## src/rtl/sdes_pkg.sv

```systemverilog
// S-DES constants shared by the decrypt core: FSM state type, permutation
// tables (1-based, leftmost bit = 1), S-box contents and small helpers.
package sdes_pkg;

  typedef enum logic [2:0] {
    StIdle,
    StKeygen,
    StRound1,
    StRound2,
    StDone
  } sdes_state_e;

  localparam int P10Tbl   [10] = '{3, 5, 2, 7, 4, 10, 1, 9, 8, 6};
  localparam int P8Tbl    [8]  = '{6, 3, 7, 4, 8, 5, 10, 9};
  localparam int IpTbl    [8]  = '{2, 6, 3, 1, 4, 8, 5, 7};
  localparam int IpInvTbl [8]  = '{4, 1, 3, 5, 7, 2, 8, 6};
  localparam int EpTbl    [8]  = '{4, 1, 2, 3, 2, 3, 4, 1};
  localparam int P4Tbl    [4]  = '{2, 4, 3, 1};

  // Indexed [row][column].
  localparam logic [1:0] S0Tbl [4][4] = '{
    '{2'd1, 2'd0, 2'd3, 2'd2},
    '{2'd3, 2'd2, 2'd1, 2'd0},
    '{2'd0, 2'd2, 2'd1, 2'd3},
    '{2'd3, 2'd1, 2'd3, 2'd2}
  };
  localparam logic [1:0] S1Tbl [4][4] = '{
    '{2'd0, 2'd1, 2'd2, 2'd3},
    '{2'd2, 2'd0, 2'd1, 2'd3},
    '{2'd3, 2'd0, 2'd1, 2'd0},
    '{2'd2, 2'd1, 2'd0, 2'd3}
  };

  function automatic logic [0:9] perm_p10(input logic [0:9] k);
    logic [0:9] r;
    for (int i = 0; i < 10; i++) r[i] = k[P10Tbl[i]-1];
    return r;
  endfunction

  function automatic logic [0:7] perm_p8(input logic [0:9] k);
    logic [0:7] r;
    for (int i = 0; i < 8; i++) r[i] = k[P8Tbl[i]-1];
    return r;
  endfunction

  function automatic logic [0:7] perm_ip(input logic [0:7] d);
    logic [0:7] r;
    for (int i = 0; i < 8; i++) r[i] = d[IpTbl[i]-1];
    return r;
  endfunction

  function automatic logic [0:7] perm_ip_inv(input logic [0:7] d);
    logic [0:7] r;
    for (int i = 0; i < 8; i++) r[i] = d[IpInvTbl[i]-1];
    return r;
  endfunction

  function automatic logic [0:7] perm_ep(input logic [0:3] d);
    logic [0:7] r;
    for (int i = 0; i < 8; i++) r[i] = d[EpTbl[i]-1];
    return r;
  endfunction

  function automatic logic [0:3] perm_p4(input logic [0:3] d);
    logic [0:3] r;
    for (int i = 0; i < 4; i++) r[i] = d[P4Tbl[i]-1];
    return r;
  endfunction

  // Left rotations of a 5-bit key half.
  function automatic logic [0:4] ls1(input logic [0:4] h);
    return {h[1:4], h[0]};
  endfunction

  function automatic logic [0:4] ls2(input logic [0:4] h);
    return {h[2:4], h[0:1]};
  endfunction

  // Row from outer bits (1,4), column from inner bits (2,3).
  function automatic logic [1:0] s0_lookup(input logic [0:3] x);
    return S0Tbl[{x[0], x[3]}][{x[1], x[2]}];
  endfunction

  function automatic logic [1:0] s1_lookup(input logic [0:3] x);
    return S1Tbl[{x[0], x[3]}][{x[1], x[2]}];
  endfunction

endpackage

```

## src/rtl/sdes_decrypt_core_fk.sv

```systemverilog
// S-DES round function Fk: combinational, left half mixed, right half passed.
module sdes_fk (
  input  logic [0:7] data_i,
  input  logic [0:7] subkey_i,
  output logic [0:7] data_o
);
  import sdes_pkg::*;

  logic [0:7] mixed;
  logic [0:3] sbox_out;

  // Expand right half, key it, substitute, permute and fold into left half.
  always_comb begin
    mixed    = perm_ep(data_i[4:7]) ^ subkey_i;
    sbox_out = {s0_lookup(mixed[0:3]), s1_lookup(mixed[4:7])};
    data_o   = {data_i[0:3] ^ perm_p4(sbox_out), data_i[4:7]};
  end

endmodule

```

## src/rtl/sdes_decrypt_core.sv

```systemverilog
// S-DES decryption engine: one job at a time, fixed 4-edge latency from
// accept to out_valid, result held until the consumer takes it.
module sdes_decrypt_core (
  input  logic       clk,
  input  logic       rst_n,
  input  logic       in_valid,
  output logic       in_ready,
  input  logic [0:9] key,
  input  logic [0:7] cipher_in,
  output logic       out_valid,
  input  logic       out_ready,
  output logic [0:7] plain_out,
  output logic       busy
);
  import sdes_pkg::*;

  sdes_state_e state_q, state_d;

  logic [0:9] key_q, key_d;
  logic [0:7] data_q, data_d;
  logic [0:7] k1_q, k1_d;
  logic [0:7] k2_q, k2_d;
  logic [0:7] plain_q, plain_d;

  logic [0:9] p10_key;
  logic [0:4] half_l1, half_r1;
  logic [0:7] fk_subkey, fk_out;

  // State register with synchronous active-low reset.
  always_ff @(posedge clk) begin
    if (!rst_n) begin
      state_q <= StIdle;
    end else begin
      state_q <= state_d;
    end
  end

  // Next-state logic: fixed walk through the rounds, wait in DONE for the consumer.
  always_comb begin
    state_d = state_q;
    unique case (state_q)
      StIdle:   if (in_valid) state_d = StKeygen;
      StKeygen: state_d = StRound1;
      StRound1: state_d = StRound2;
      StRound2: state_d = StDone;
      StDone:   if (out_ready) state_d = StIdle;
      default:  state_d = StIdle;
    endcase
  end

  // Handshake and status outputs are pure functions of the state.
  always_comb begin
    in_ready  = (state_q == StIdle);
    busy      = (state_q != StIdle);
    out_valid = (state_q == StDone);
    plain_out = plain_q;
  end

  // Key schedule front end: P10 then LS-1 on each half (shared by K1 and K2).
  always_comb begin
    p10_key = perm_p10(key_q);
    half_l1 = ls1(p10_key[0:4]);
    half_r1 = ls1(p10_key[5:9]);
  end

  // Decryption applies K2 first, then K1; one Fk instance serves both rounds.
  always_comb begin
    fk_subkey = (state_q == StRound1) ? k2_q : k1_q;
  end

  sdes_fk u_fk (
    .data_i   (data_q),
    .subkey_i (fk_subkey),
    .data_o   (fk_out)
  );

  // Datapath next-state: capture on accept, then one transform per state.
  always_comb begin
    key_d   = key_q;
    data_d  = data_q;
    k1_d    = k1_q;
    k2_d    = k2_q;
    plain_d = plain_q;
    unique case (state_q)
      StIdle: begin
        if (in_valid) begin
          key_d  = key;
          data_d = cipher_in;
        end
      end
      StKeygen: begin
        k1_d   = perm_p8({half_l1, half_r1});
        k2_d   = perm_p8({ls2(half_l1), ls2(half_r1)});
        data_d = perm_ip(data_q);
      end
      StRound1: begin
        data_d = {fk_out[4:7], fk_out[0:3]};
      end
      StRound2: begin
        plain_d = perm_ip_inv(fk_out);
      end
      default: ;
    endcase
  end

  // Datapath registers; reset wipes key material as well as the result.
  always_ff @(posedge clk) begin
    if (!rst_n) begin
      key_q   <= '0;
      data_q  <= '0;
      k1_q    <= '0;
      k2_q    <= '0;
      plain_q <= '0;
    end else begin
      key_q   <= key_d;
      data_q  <= data_d;
      k1_q    <= k1_d;
      k2_q    <= k2_d;
      plain_q <= plain_d;
    end
  end

endmodule
```

## config.mk

```make
export PLATFORM = asap7
export DESIGN_NAME = sdes_decrypt_core
export DESIGN_NICKNAME = d
export VERILOG_FILES = /design/src/rtl/sdes_pkg.sv /design/src/rtl/sdes_decrypt_core_fk.sv /design/src/rtl/sdes_decrypt_core.sv
export SDC_FILE = /design/constraint.sdc
export NUM_CORES = 1
export LEC_CHECK = 0
export BUFFER_PORTS_ARGS = -buffer_cell BUFx2_ASAP7_75t_R
export CORE_UTILIZATION = 25
export CORNER = WC
export CTS_CLUSTER_SIZE = 28
export DETAILED_ROUTE_END_ITERATION = 10
export PLACE_DENSITY_LB_ADDON = 0.1
export SLEW_MARGIN = 10
export SYNTH_ARGS = -nofsm -noshare
export SYNTH_HDL_FRONTEND = slang
export SYNTH_SLANG_ARGS = --single-unit
export TNS_END_PERCENT = 1
```

## constraint.sdc

```tcl
# times in ps, capacitances in fF
create_clock -name clk -period 580 [get_ports clk]
set_input_delay 29 -clock clk [delete_from_list [all_inputs] [get_ports clk]]
set_output_delay 29 -clock clk [all_outputs]
set_load 1 [all_outputs]
```

==> results by group, run 1 <==
Pwr
  • Pwr per Cell Area: 5130 nW/um^2
  • Final Power: 0.213 mW
  • P_leak: 479 nW
  • Peak VDD IR: 0.000930 V

Drt
  • DR pass1 iterations: 3
  • Routed vias: 2665
  • Residual DRC: 0
  • Wire length per cell: 2.00 microns
  • Initial DRC Count: 56
  • Final wirelength: 834 microns
  • Vias/cell: 6.38
  • Post-DRT Antenna Nets: 0

Clock tree
  • CTS tree: built
  • Htree depth: 2
  • CTS Buf Count: 5
  • Post-CTS sizing: 0
  • Clk root buf: BUFx4
  • Worst skew pair latency: 82 ps
  • Clock Path Buffers: 2
  • Reg clk slew, reported paths: 35 ps
  • Clock Sinks: 39

Die
  • Core area: 150 sq um
  • Die area: 206 sq um
  • Initial Util: 0.255
  • IO Count: 33
  • Row count: 45
  • Die Width: 14.4 microns
  • Floorplan die height: 14.4 microns

Cells and area
  • Layout Cells excl Fill: 418
  • Area delta synth->final: 8.62%
  • Final net count: 350
  • N_diodes: 0
  • Storage cell area: 11.4 sq um
  • Area of the multi-input gates: 21.2 sq um
  • Fillers: 693
  • Fin area: 41.5 sq um
  • Share of layout cells above drive strength 1: 0.439

Worst setup path
  • Crit Path Max Fanout: 19
  • Startpoint class of the critical path: flop
  • WS Path Type: flop to flop
  • CP endpoint kind: flop
  • WP data arrival: 602 ps
  • Critical path required time: 641 ps

Synth
  • Commonest cells in the netlist: BUFx2 (40), DFFHQNx1 (39), OA211x2 (36)
  • #FFs+latches synth: 39
  • Post-Syn Instances: 314
  • Ys Warns: 1
  • Yosys cell types: 38
  • Synth top area cells: DFFHQNx1 (30%), OA211x2 (11%), BUFx2 (7.6%)
  • Synth area leader: DFFHQNx1
  • Sequential element share of the synthesized area: 0.298
  • Most frequent cell after synthesis: BUFx2
  • Synth Flop Type: DFFHQNx1
  • Net Count, Synth: 336
  • Ys async rst share: 0
  • Avg Inst Size Synth: 0.122 sq um
  • Cell Area, Synth: 38.2 sq um
  • Synth top area share: 0.298

Timing
  • Max Clk Rate: 1850 MHz
  • Fin crit period: 540 ps
  • Final Hold Fails: 0
  • RSZ-0062 raised after global routing: no
  • Hold_ws: 3.71 ps
  • Slew @ Worst Pin: 202 ps
  • Final setup fails: 0
  • Clk_skew: 5.39 ps
  • Relative slew slack: 0.367
  • Max-slew violations: 0
  • Setup TNS: 0 ps
  • Part of the cycle the worst path needs: 0.931

Global route
  • Vias in the first global route: 2448
  • Congestion Overflow GR: 0
  • Global-route wire length before repair: 1.28 mm
  • Largest net degree at the start of global routing: 38
  • All-layer global routing usage: 0.0492

Run status
  • Status: finished clean

Place
  • PortBufs: 32
  • Cells after DPL: 399
  • Gp weighted congestion: 0.542
  • Hpwl dp: 616 microns
  • Placed cell area: 39.8 sq um

Hold path
  • Hold Path Class: primary input to flop

Flow run
  • Max-Cap Viols: 0
## what timing repair did
action | in CTS | in global routing
endpoints found under the hold margin | 11 | 1
setup buffers | 0 | 0
setup endpoints to repair | 0 | 0
hold buffers | 11 | 1
## where the power goes
group          leakage, nW  switching, mW  internal [mW]
registers              106        0.00653         0.0739
clock network         14.4         0.0209         0.0203
logic                  359         0.0471         0.0436
## critical path: stages, from the launching register on
cell,delay [ps]
DFFHQNx1,121
INVx2,71
AND4x1,45
OR4x2,89
AO21x1,48
AO22x1,43
OR4x1,71
NAND3x2,30
## cells in the final DEF (no fill, tap or decap), types with 2 or more instances in the layout
master	n
BUFx2	53
DFFHQNx1	39
OA211x2	36
NAND2x1	33
INVx1	31
OA21x2	20
AND3x1	13
AO21x1	13
OR3x1	12
AND4x1	10
NOR2x1	8
OR4x1	6
OR4x2	5
BUFx4	5
AO211x2	4
AO22x1	4
OAI21x1	3
AND2x2	3
AND4x2	3
AOI21x1	3
XOR2x2	2
AO221x1	2
AOI22x1	2
XNOR2x2	2
AND5x1	2
OA31x2	2
## routing by layer
layer  global-route usage  wire length (microns)  vias up
M1                      -                      -     1115
M2                  0.118                    398     1459
M3                 0.0934                    382       75
M4                 0.0171                     39       16
M5                 0.0105                     13        0
M6                      0                      0        0
M7                      0                      0        -
## flip-flops by register name, indices dropped and copies added, names as in the netlist
register / flops
data_q: 8
k1_q: 7
k2_q: 3
key_q: 10
plain_out: 8
state_q: 3
## metrics by stage
step           setup slack (ps)   util
6_report                   39.8  0.277
4_1_cts                    41.0  0.277
2_1_floorplan              66.2      -
3_5_place_dp               47.1  0.266
5_1_grt                    26.1  0.277
3_3_place_gp               47.0  0.266
## cell families after synthesis
group / after synthesis / share of synthesized area
AND/OR/NAND/NOR: 102 / 0.260
XOR/XNOR: 4 / 0.0168
flip-flops: 39 / 0.298
AO/OA/AOI/OAI: 90 / 0.279
buffers and inverters: 79 / 0.146
## cell type report
type                    instances  area share
inverters                      32      0.0341
clock buffers                   7      0.0200
multi-input cells             196       0.512
repair buffers                 54      0.0966
well taps                      90      0.0632
flip-flops and latches         39       0.274
## path summary, 6_finish.rpt
kind	startpoint	endpoint	slack, ps	depth (start not counted)
setup / recovery	state_q[1]	data_q[4]	40	7
hold / removal	out_ready	state_q[2]	4	4
setup reg to reg	state_q[1]	data_q[4]	40	7
hold reg to reg	state_q[2]	state_q[1]	110	1
Power figures use the tool's default switching activity.
==> run 2, diff against run 1 <==
--- a/config.mk
+++ b/config.mk
@@ -10,6 +10,7 @@
 export CORNER = WC
 export CTS_CLUSTER_SIZE = 28
 export DETAILED_ROUTE_END_ITERATION = 10
+export MAX_ROUTING_LAYER = M5
 export PLACE_DENSITY_LB_ADDON = 0.1
 export SLEW_MARGIN = 10
 export SYNTH_ARGS = -nofsm -noshare
==> run 2 against run 1 <==
Power shrank 0.90%. Flip-flop and latch count unchanged. Count of clock-buffer cells in the layout increased by 1. Critical path depth unchanged. Worst hold slack improved by 5.1 ps. Utilization about the same. Sequential power is essentially flat.
==> results by group, run 2 (synthesis gave the netlist of run 1 again) <==
Drt
  • Wire length on M3: 379 microns (was 382 microns)
  • Final wirelength: 830 microns (was 834 microns)
  • Wire length per cell: 1.98 microns (was 2.00 microns)
  • Residual DRC: 0 (unchanged)
  • Vias/cell: 6.35 (was 6.38)
  • M2 wire length: 402 microns (was 398 microns)
  • Post-DRT Antenna Nets: 0 (unchanged)
  • Initial DRC Count: 72 (was 56)
  • DR pass1 iterations: 3 (unchanged)
  • Routed vias: 2668 (was 2665)
  • Routed M4 length: 37 microns (was 39 microns)

Clock tree
  • Post-CTS sizing: 0 (unchanged)
  • Htree depth: 2 (unchanged)
  • Reg clk slew, reported paths: 37 ps (was 35 ps)
  • Worst skew pair latency: 81 ps (was 82 ps)
  • CTS tree: built (unchanged)
  • Clk root buf: BUFx4 (unchanged)
  • Clock Sinks: 39 (unchanged)
  • Clock Path Buffers: 2 (unchanged)
  • CTS Buf Count: 5 (unchanged)

Worst setup path
  • Crit Path Max Fanout: 19 (unchanged)
  • CP max-delay cell: DFFHQNx1 (unchanged)
  • Critical path required time: 645 ps (was 641 ps)
  • Startpoint class of the critical path: flop (unchanged)
  • Worst Path Buf+Inv: 1 (unchanged)
  • WS Path Type: flop to flop (unchanged)
  • CP top delay family: simple AND/OR/NAND/NOR gates (unchanged)
  • Cell Chain, Critical Path: INVx2 -> AND4x2 -> OR4x1 -> OR4x1 -> NAND3x1 -> AND5x1 -> OR3x2 (was INVx2 -> AND4x1 -> OR4x2 -> AO21x1 -> AO22x1 -> OR4x1 -> NAND3x2)
  • WP data arrival: 601 ps (was 602 ps)
  • CP endpoint kind: flop (unchanged)
  • Max stage delay on crit path: 121 ps (about the same)
  • Cell mode on critical path: OR4x1
  • R2R Setup Slk: 44 ps (was 40 ps)

Global route
  • Largest net degree at the start of global routing: 38 (unchanged)
  • Global-route wire length before repair: 1.27 mm (was 1.28 mm)
  • All-layer global routing usage: 0.0637 (was 0.0492)
  • Vias in the first global route: 2377 (was 2448)
  • Congestion Overflow GR: 0 (unchanged)

Die
  • Die Width: 14.4 microns (unchanged)
  • Row count: 45 (unchanged)
  • Die area: 206 sq um (unchanged)
  • IO Count: 33 (unchanged)
  • Initial Util: 0.255 (unchanged)
  • Core area: 150 sq um (unchanged)
  • Floorplan die height: 14.4 microns (unchanged)

Cells and area
  • Area delta synth->final: 8.78% (was 8.62%)
  • Commonest non-fill, non-tap cell in the layout: BUFx2 (unchanged)
  • Layout Cells excl Fill: 420 (was 418)
  • Final net count: 351 (was 350)
  • Most frequent cells in the layout: BUFx2 (55), DFFHQNx1 (39), OA211x2 (36) (was BUFx2 (53), DFFHQNx1 (39), OA211x2 (36))
  • Share of layout cells above drive strength 1: 0.442 (was 0.439)
  • Largest register FFs: 10 (unchanged)
  • Biggest register: key_q (unchanged)
  • N_diodes: 0 (unchanged)

Timing
  • Relative slew slack: 0.356 (was 0.367)
  • Max-slew violations: 0 (unchanged)
  • Clk_skew: 5.03 ps (was 5.39 ps)
  • Final Hold Fails: 0 (unchanged)
  • RSZ-0062 raised after global routing: no (unchanged)
  • Setup TNS: 0 ps (unchanged)
  • Fin crit period: 536 ps (was 540 ps)
  • Final setup fails: 0 (unchanged)
  • Slew @ Worst Pin: 206 ps (was 202 ps)
  • Part of the cycle the worst path needs: 0.924 (was 0.931)
  • Max Clk Rate: 1870 MHz (was 1850 MHz)

Pwr
  • P_leak: 480 nW (was 479 nW)
  • Final Power: 0.211 mW (was 0.213 mW)
  • Pwr per Cell Area: 5080 nW/um^2 (was 5130 nW/um^2)
  • Peak VDD IR: 0.000837 V (was 0.000930 V)

Hold path
  • Hold Path Class: primary input to flop (unchanged)

Place
  • Hpwl dp: 614 microns (was 616 microns)
  • Cells after DPL: 399 (unchanged)
  • Gp weighted congestion: 0.568 (was 0.542)
  • PortBufs: 32 (unchanged)

Run status
  • Status: finished clean (unchanged)

Flow run
  • Max-Cap Viols: 0 (unchanged)
run 2: cell types whose count changed in the layout (fill, tap and decap cells not counted):
cell / change
BUFx4f: +1
BUFx10: -1
BUFx2: +2
run 2: power by group:
part	total (mW)	internal, mW	switching [mW]
clock	0.0395	0.0184	0.0211
sequential	0.0806	0.0739	0.00653
combinational	0.0909	0.0436	0.0469
total	0.211	0.136	0.0745
run 2: worst reg2reg max path, stage delays in order (launching register included):
cell      delay, ps
DFFHQNx1        121
INVx2            70
AND4x2           50
OR4x1            78
OR4x1            74
NAND3x1          34
AND5x1           64
OR3x2            27
run 2: what timing repair did:
action | 4_1_cts | 5_1_grt
hold buffers | 13 | 0
hold endpoints to repair | 11 | 0
setup buffers | 0 | 0
run 2: final cells by class:
cell class                      instances  area, sq um
Fill cell                             715          108
Multi-Input combinational cell        196         21.2
Timing Repair Buffer                   55         4.08
Sequential cell                        39         11.4
Tap cell                               90         2.62
Clock buffer                            8        0.816
Inverter                               32         1.41
run 2: per-layer routing:
metal | vias up | GRT usage | share of wire
M7 | - | - | 0
M6 | 0 | - | 0
M5 | 0 | 0.00932 | 0.012
M4 | 14 | 0.0158 | 0.045
M3 | 88 | 0.0912 | 0.46
M2 | 1448 | 0.122 | 0.48
M1 | 1118 | - | -
run 2: final timing paths:
kind	endpoint	cells after the start	from
max	data_q[7]	7	state_q[1]
min	data_q[4]	4	cipher_in[4]
max reg2reg	data_q[7]	7	state_q[1]
min reg2reg	state_q[1]	1	state_q[2]
run 2: through the flow:
stage               hold WS [ps]  setup WS, ps   util  area [sq um]
floorplan                   45.3          66.2      -          38.2
global placement            70.1          47.0  0.266          39.8
detailed placement          71.8          49.0  0.266          39.8
CTS                         7.27          45.1  0.278          41.6
global route                8.21          22.8  0.278          41.6
finish                      8.81          43.8  0.278          41.6
==> run 3, diff against run 2 <==
--- a/config.mk
+++ b/config.mk
@@ -6,6 +6,8 @@
 export NUM_CORES = 1
 export LEC_CHECK = 0
 export BUFFER_PORTS_ARGS = -buffer_cell BUFx2_ASAP7_75t_R
+export CELL_PAD_IN_SITES_DETAIL_PLACEMENT = 0
+export CELL_PAD_IN_SITES_GLOBAL_PLACEMENT = 1
 export CORE_UTILIZATION = 25
 export CORNER = WC
 export CTS_CLUSTER_SIZE = 28
==> run 3 against run 2 <==
Worst setup slack improved by 28 ps. Register-to-register slack improved by 28 ps. Die area unchanged. Maximum frequency increased by 5.4%. Combinational power decreased by 0.7%. Clock power increased by 38%. Sequential share of layout area decreased by 0.13 points. Non-clock buffer count decreased by 2. Critical path depth unchanged. Cell count decreased by 0.48%. Final area increased by 0.49%. Sequential power about the same.
==> results by group, run 3 (synthesis gave the netlist of run 1 again) <==
Clock tree
  • Reg clk slew, reported paths: 36 ps (was 37 ps)
  • CTS Buf Count: 5 (unchanged)
  • CTS tree: built (unchanged)
  • Htree depth: 2 (unchanged)
  • Clock Sinks: 39 (unchanged)
  • Clock Path Buffers: 2 (unchanged)
  • Clk root buf: BUFx4 (unchanged)
  • Post-CTS sizing: 0 (unchanged)
  • Worst skew pair latency: 83 ps (was 81 ps)

Timing
  • Relative slew slack: 0.369 (was 0.356)
  • Clk_skew: 4.24 ps (was 5.03 ps)
  • Max-slew violations: 0 (unchanged)
  • Final setup fails: 0 (unchanged)
  • Max Clk Rate: 1970 MHz (was 1870 MHz)
  • Fin crit period: 509 ps (was 536 ps)
  • Final Hold Fails: 0 (unchanged)
  • Setup TNS: 0 ps (unchanged)
  • RSZ-0062 raised after global routing: no (unchanged)
  • Part of the cycle the worst path needs: 0.877 (was 0.924)
  • Slew @ Worst Pin: 202 ps (was 206 ps)

Die
  • Core area: 150 sq um (unchanged)
  • Initial Util: 0.255 (unchanged)
  • Floorplan die height: 14.4 microns (unchanged)
  • Die Width: 14.4 microns (unchanged)
  • IO Count: 33 (unchanged)
  • Die area: 206 sq um (unchanged)
  • Row count: 45 (unchanged)

Pwr
  • P_leak: 485 nW (was 480 nW)
  • Peak VDD IR: 0.00125 V (was 0.000837 V)
  • Final Power: 0.225 mW (was 0.211 mW)
  • Pwr per Cell Area: 5390 nW/um^2 (was 5080 nW/um^2)

Worst setup path
  • Cell mode on critical path: OR4x1 (unchanged)
  • Worst Path Buf+Inv: 0 (was 1)
  • Critical path required time: 646 ps (was 645 ps)
  • Crit Path Max Fanout: 14 (was 19)
  • CP top delay family: simple AND/OR/NAND/NOR gates (unchanged)
  • Max stage delay on crit path: 104 ps (was 121 ps)
  • WS Path Type: flop to flop (unchanged)
  • Startpoint class of the critical path: flop (unchanged)
  • CP endpoint kind: flop (unchanged)
  • CP max-delay cell: DFFHQNx1 (unchanged)
  • WP data arrival: 574 ps (was 601 ps)
  • Cell Chain, Critical Path: NAND2x2 -> OA211x2 -> OR4x1 -> OR4x1 -> NAND3x1 -> AND5x1 -> OR3x2 (was INVx2 -> AND4x2 -> OR4x1 -> OR4x1 -> NAND3x1 -> AND5x1 -> OR3x2)

Drt
  • Initial DRC Count: 45 (was 72)
  • DR pass1 iterations: 4 (was 3)
  • Wire length per cell: 2.00 microns (was 1.98 microns)
  • Post-DRT Antenna Nets: 0 (unchanged)
  • Routed vias: 2691 (was 2668)
  • Vias/cell: 6.44 (was 6.35)
  • Residual DRC: 0 (unchanged)
  • Final wirelength: 837 microns (was 830 microns)

Cells and area
  • Share of layout cells above drive strength 1: 0.439 (was 0.442)
  • Fin area: 41.8 sq um (was 41.6 sq um)
  • N_diodes: 0 (unchanged)
  • Largest register FFs: 10 (unchanged)
  • Commonest non-fill, non-tap cell in the layout: BUFx2 (unchanged)
  • Final net count: 349 (was 351)
  • Final Util: 0.279 (was 0.278)
  • Most frequent cells in the layout: BUFx2 (53), DFFHQNx1 (39), OA211x2 (36) (was BUFx2 (55), DFFHQNx1 (39), OA211x2 (36))
  • Layout Cells excl Fill: 418 (was 420)
  • Biggest register: key_q (unchanged)
  • Area delta synth->final: 9.31% (was 8.78%)

Flow run
  • Max-Cap Viols: 0 (unchanged)

Global route
  • GR peak layer: M2 (unchanged)
  • All-layer global routing usage: 0.0674 (was 0.0637)
  • Congestion Overflow GR: 0 (unchanged)
  • Global-route wire length before repair: 1.34 mm (was 1.27 mm)
  • Global Route M4 Usage: 0.0166 (was 0.0158)
  • Largest net degree at the start of global routing: 26 (was 38)
  • Global routing usage on M2: 0.124 (was 0.122)
  • GR Layer Usage M3: 0.0962 (was 0.0912)
  • Vias in the first global route: 2545 (was 2377)

Place
  • Cells after DPL: 399 (unchanged)
  • Gp weighted congestion: 0.561 (was 0.568)
  • PortBufs: 32 (unchanged)
  • Placed cell area: 39.7 sq um (was 39.8 sq um)
  • Hpwl dp: 637 microns (was 614 microns)

Hold path
  • Hold Path Class: primary input to flop (unchanged)

Run status
  • Status: finished clean (unchanged)
==> run 3: cell types whose count changed in the layout (fill, tap and decap cells not counted) <==
cell	previous run	this run
BUFx3	0	1
BUFx6f	1	0
BUFx24	0	1
BUFx2	55	53
BUFx4f	2	0
BUFx10	0	1
==> run 3: path summary, 6_finish.rpt <==
| check | start | endpoint | slack [ps] | cells past startpoint |
|---|---|---|---|---|
| worst max-delay path | state_q[0] | data_q[7] | 71 | 7 |
| worst min-delay path | out_ready | state_q[2] | 4 | 4 |
| worst max register to register | state_q[0] | data_q[7] | 71 | 7 |
| worst min register to register | data_q[0] | data_q[4] | 119 | 2 |
==> run 3: layout make-up <==
class	instances	area (sq um)
Sequential cell	39	11.4
Inverter	32	1.41
Timing Repair Buffer	53	3.88
Fill cell	716	108
Tap cell	90	2.62
Clock buffer	8	1.22
Multi-Input combinational cell	196	21.2
==> run 3: tightest hold or removal path, delay by kind of cell <==
kind                   cells  cell delay (ps)
AOI/OAI and AO/OA          1               15
buffers and inverters      2               42
and+or+nand+nor            1               24
==> run 3: stage by stage <==
stage | setup slack [ps] | hold WS, ps
2_1_floorplan | 66.2 | 45.3
3_3_place_gp | 79.3 | 77.3
3_5_place_dp | 76.4 | 76.0
4_1_cts | 71.6 | 1.91
5_1_grt | 54.5 | 1.06
6_report | 71.4 | 4.35
==> run 3: timing repair <==
action                     in CTS  in global routing
hold buffers                   11                  0
setup buffers                   0                  0
setup endpoints to repair       0                  0
hold endpoints to repair       11                  0
==> run 3: power by group <==
group | internal, mW | switching, mW | total [mW]
registers | 0.0739 | 0.00625 | 0.0803
logic | 0.0433 | 0.0467 | 0.0903
clock network | 0.0326 | 0.0218 | 0.0545
total | 0.150 | 0.0748 | 0.225
==> run 3: metal layers <==
metal  routed length [microns]  up-vias  share of wire
M1                           -     1114              -
M2                         386     1456           0.46
M3                         382       99           0.46
M4                          47       22          0.056
M5                          21        0          0.025
M6                           0        0              0
M7                           0        -              0
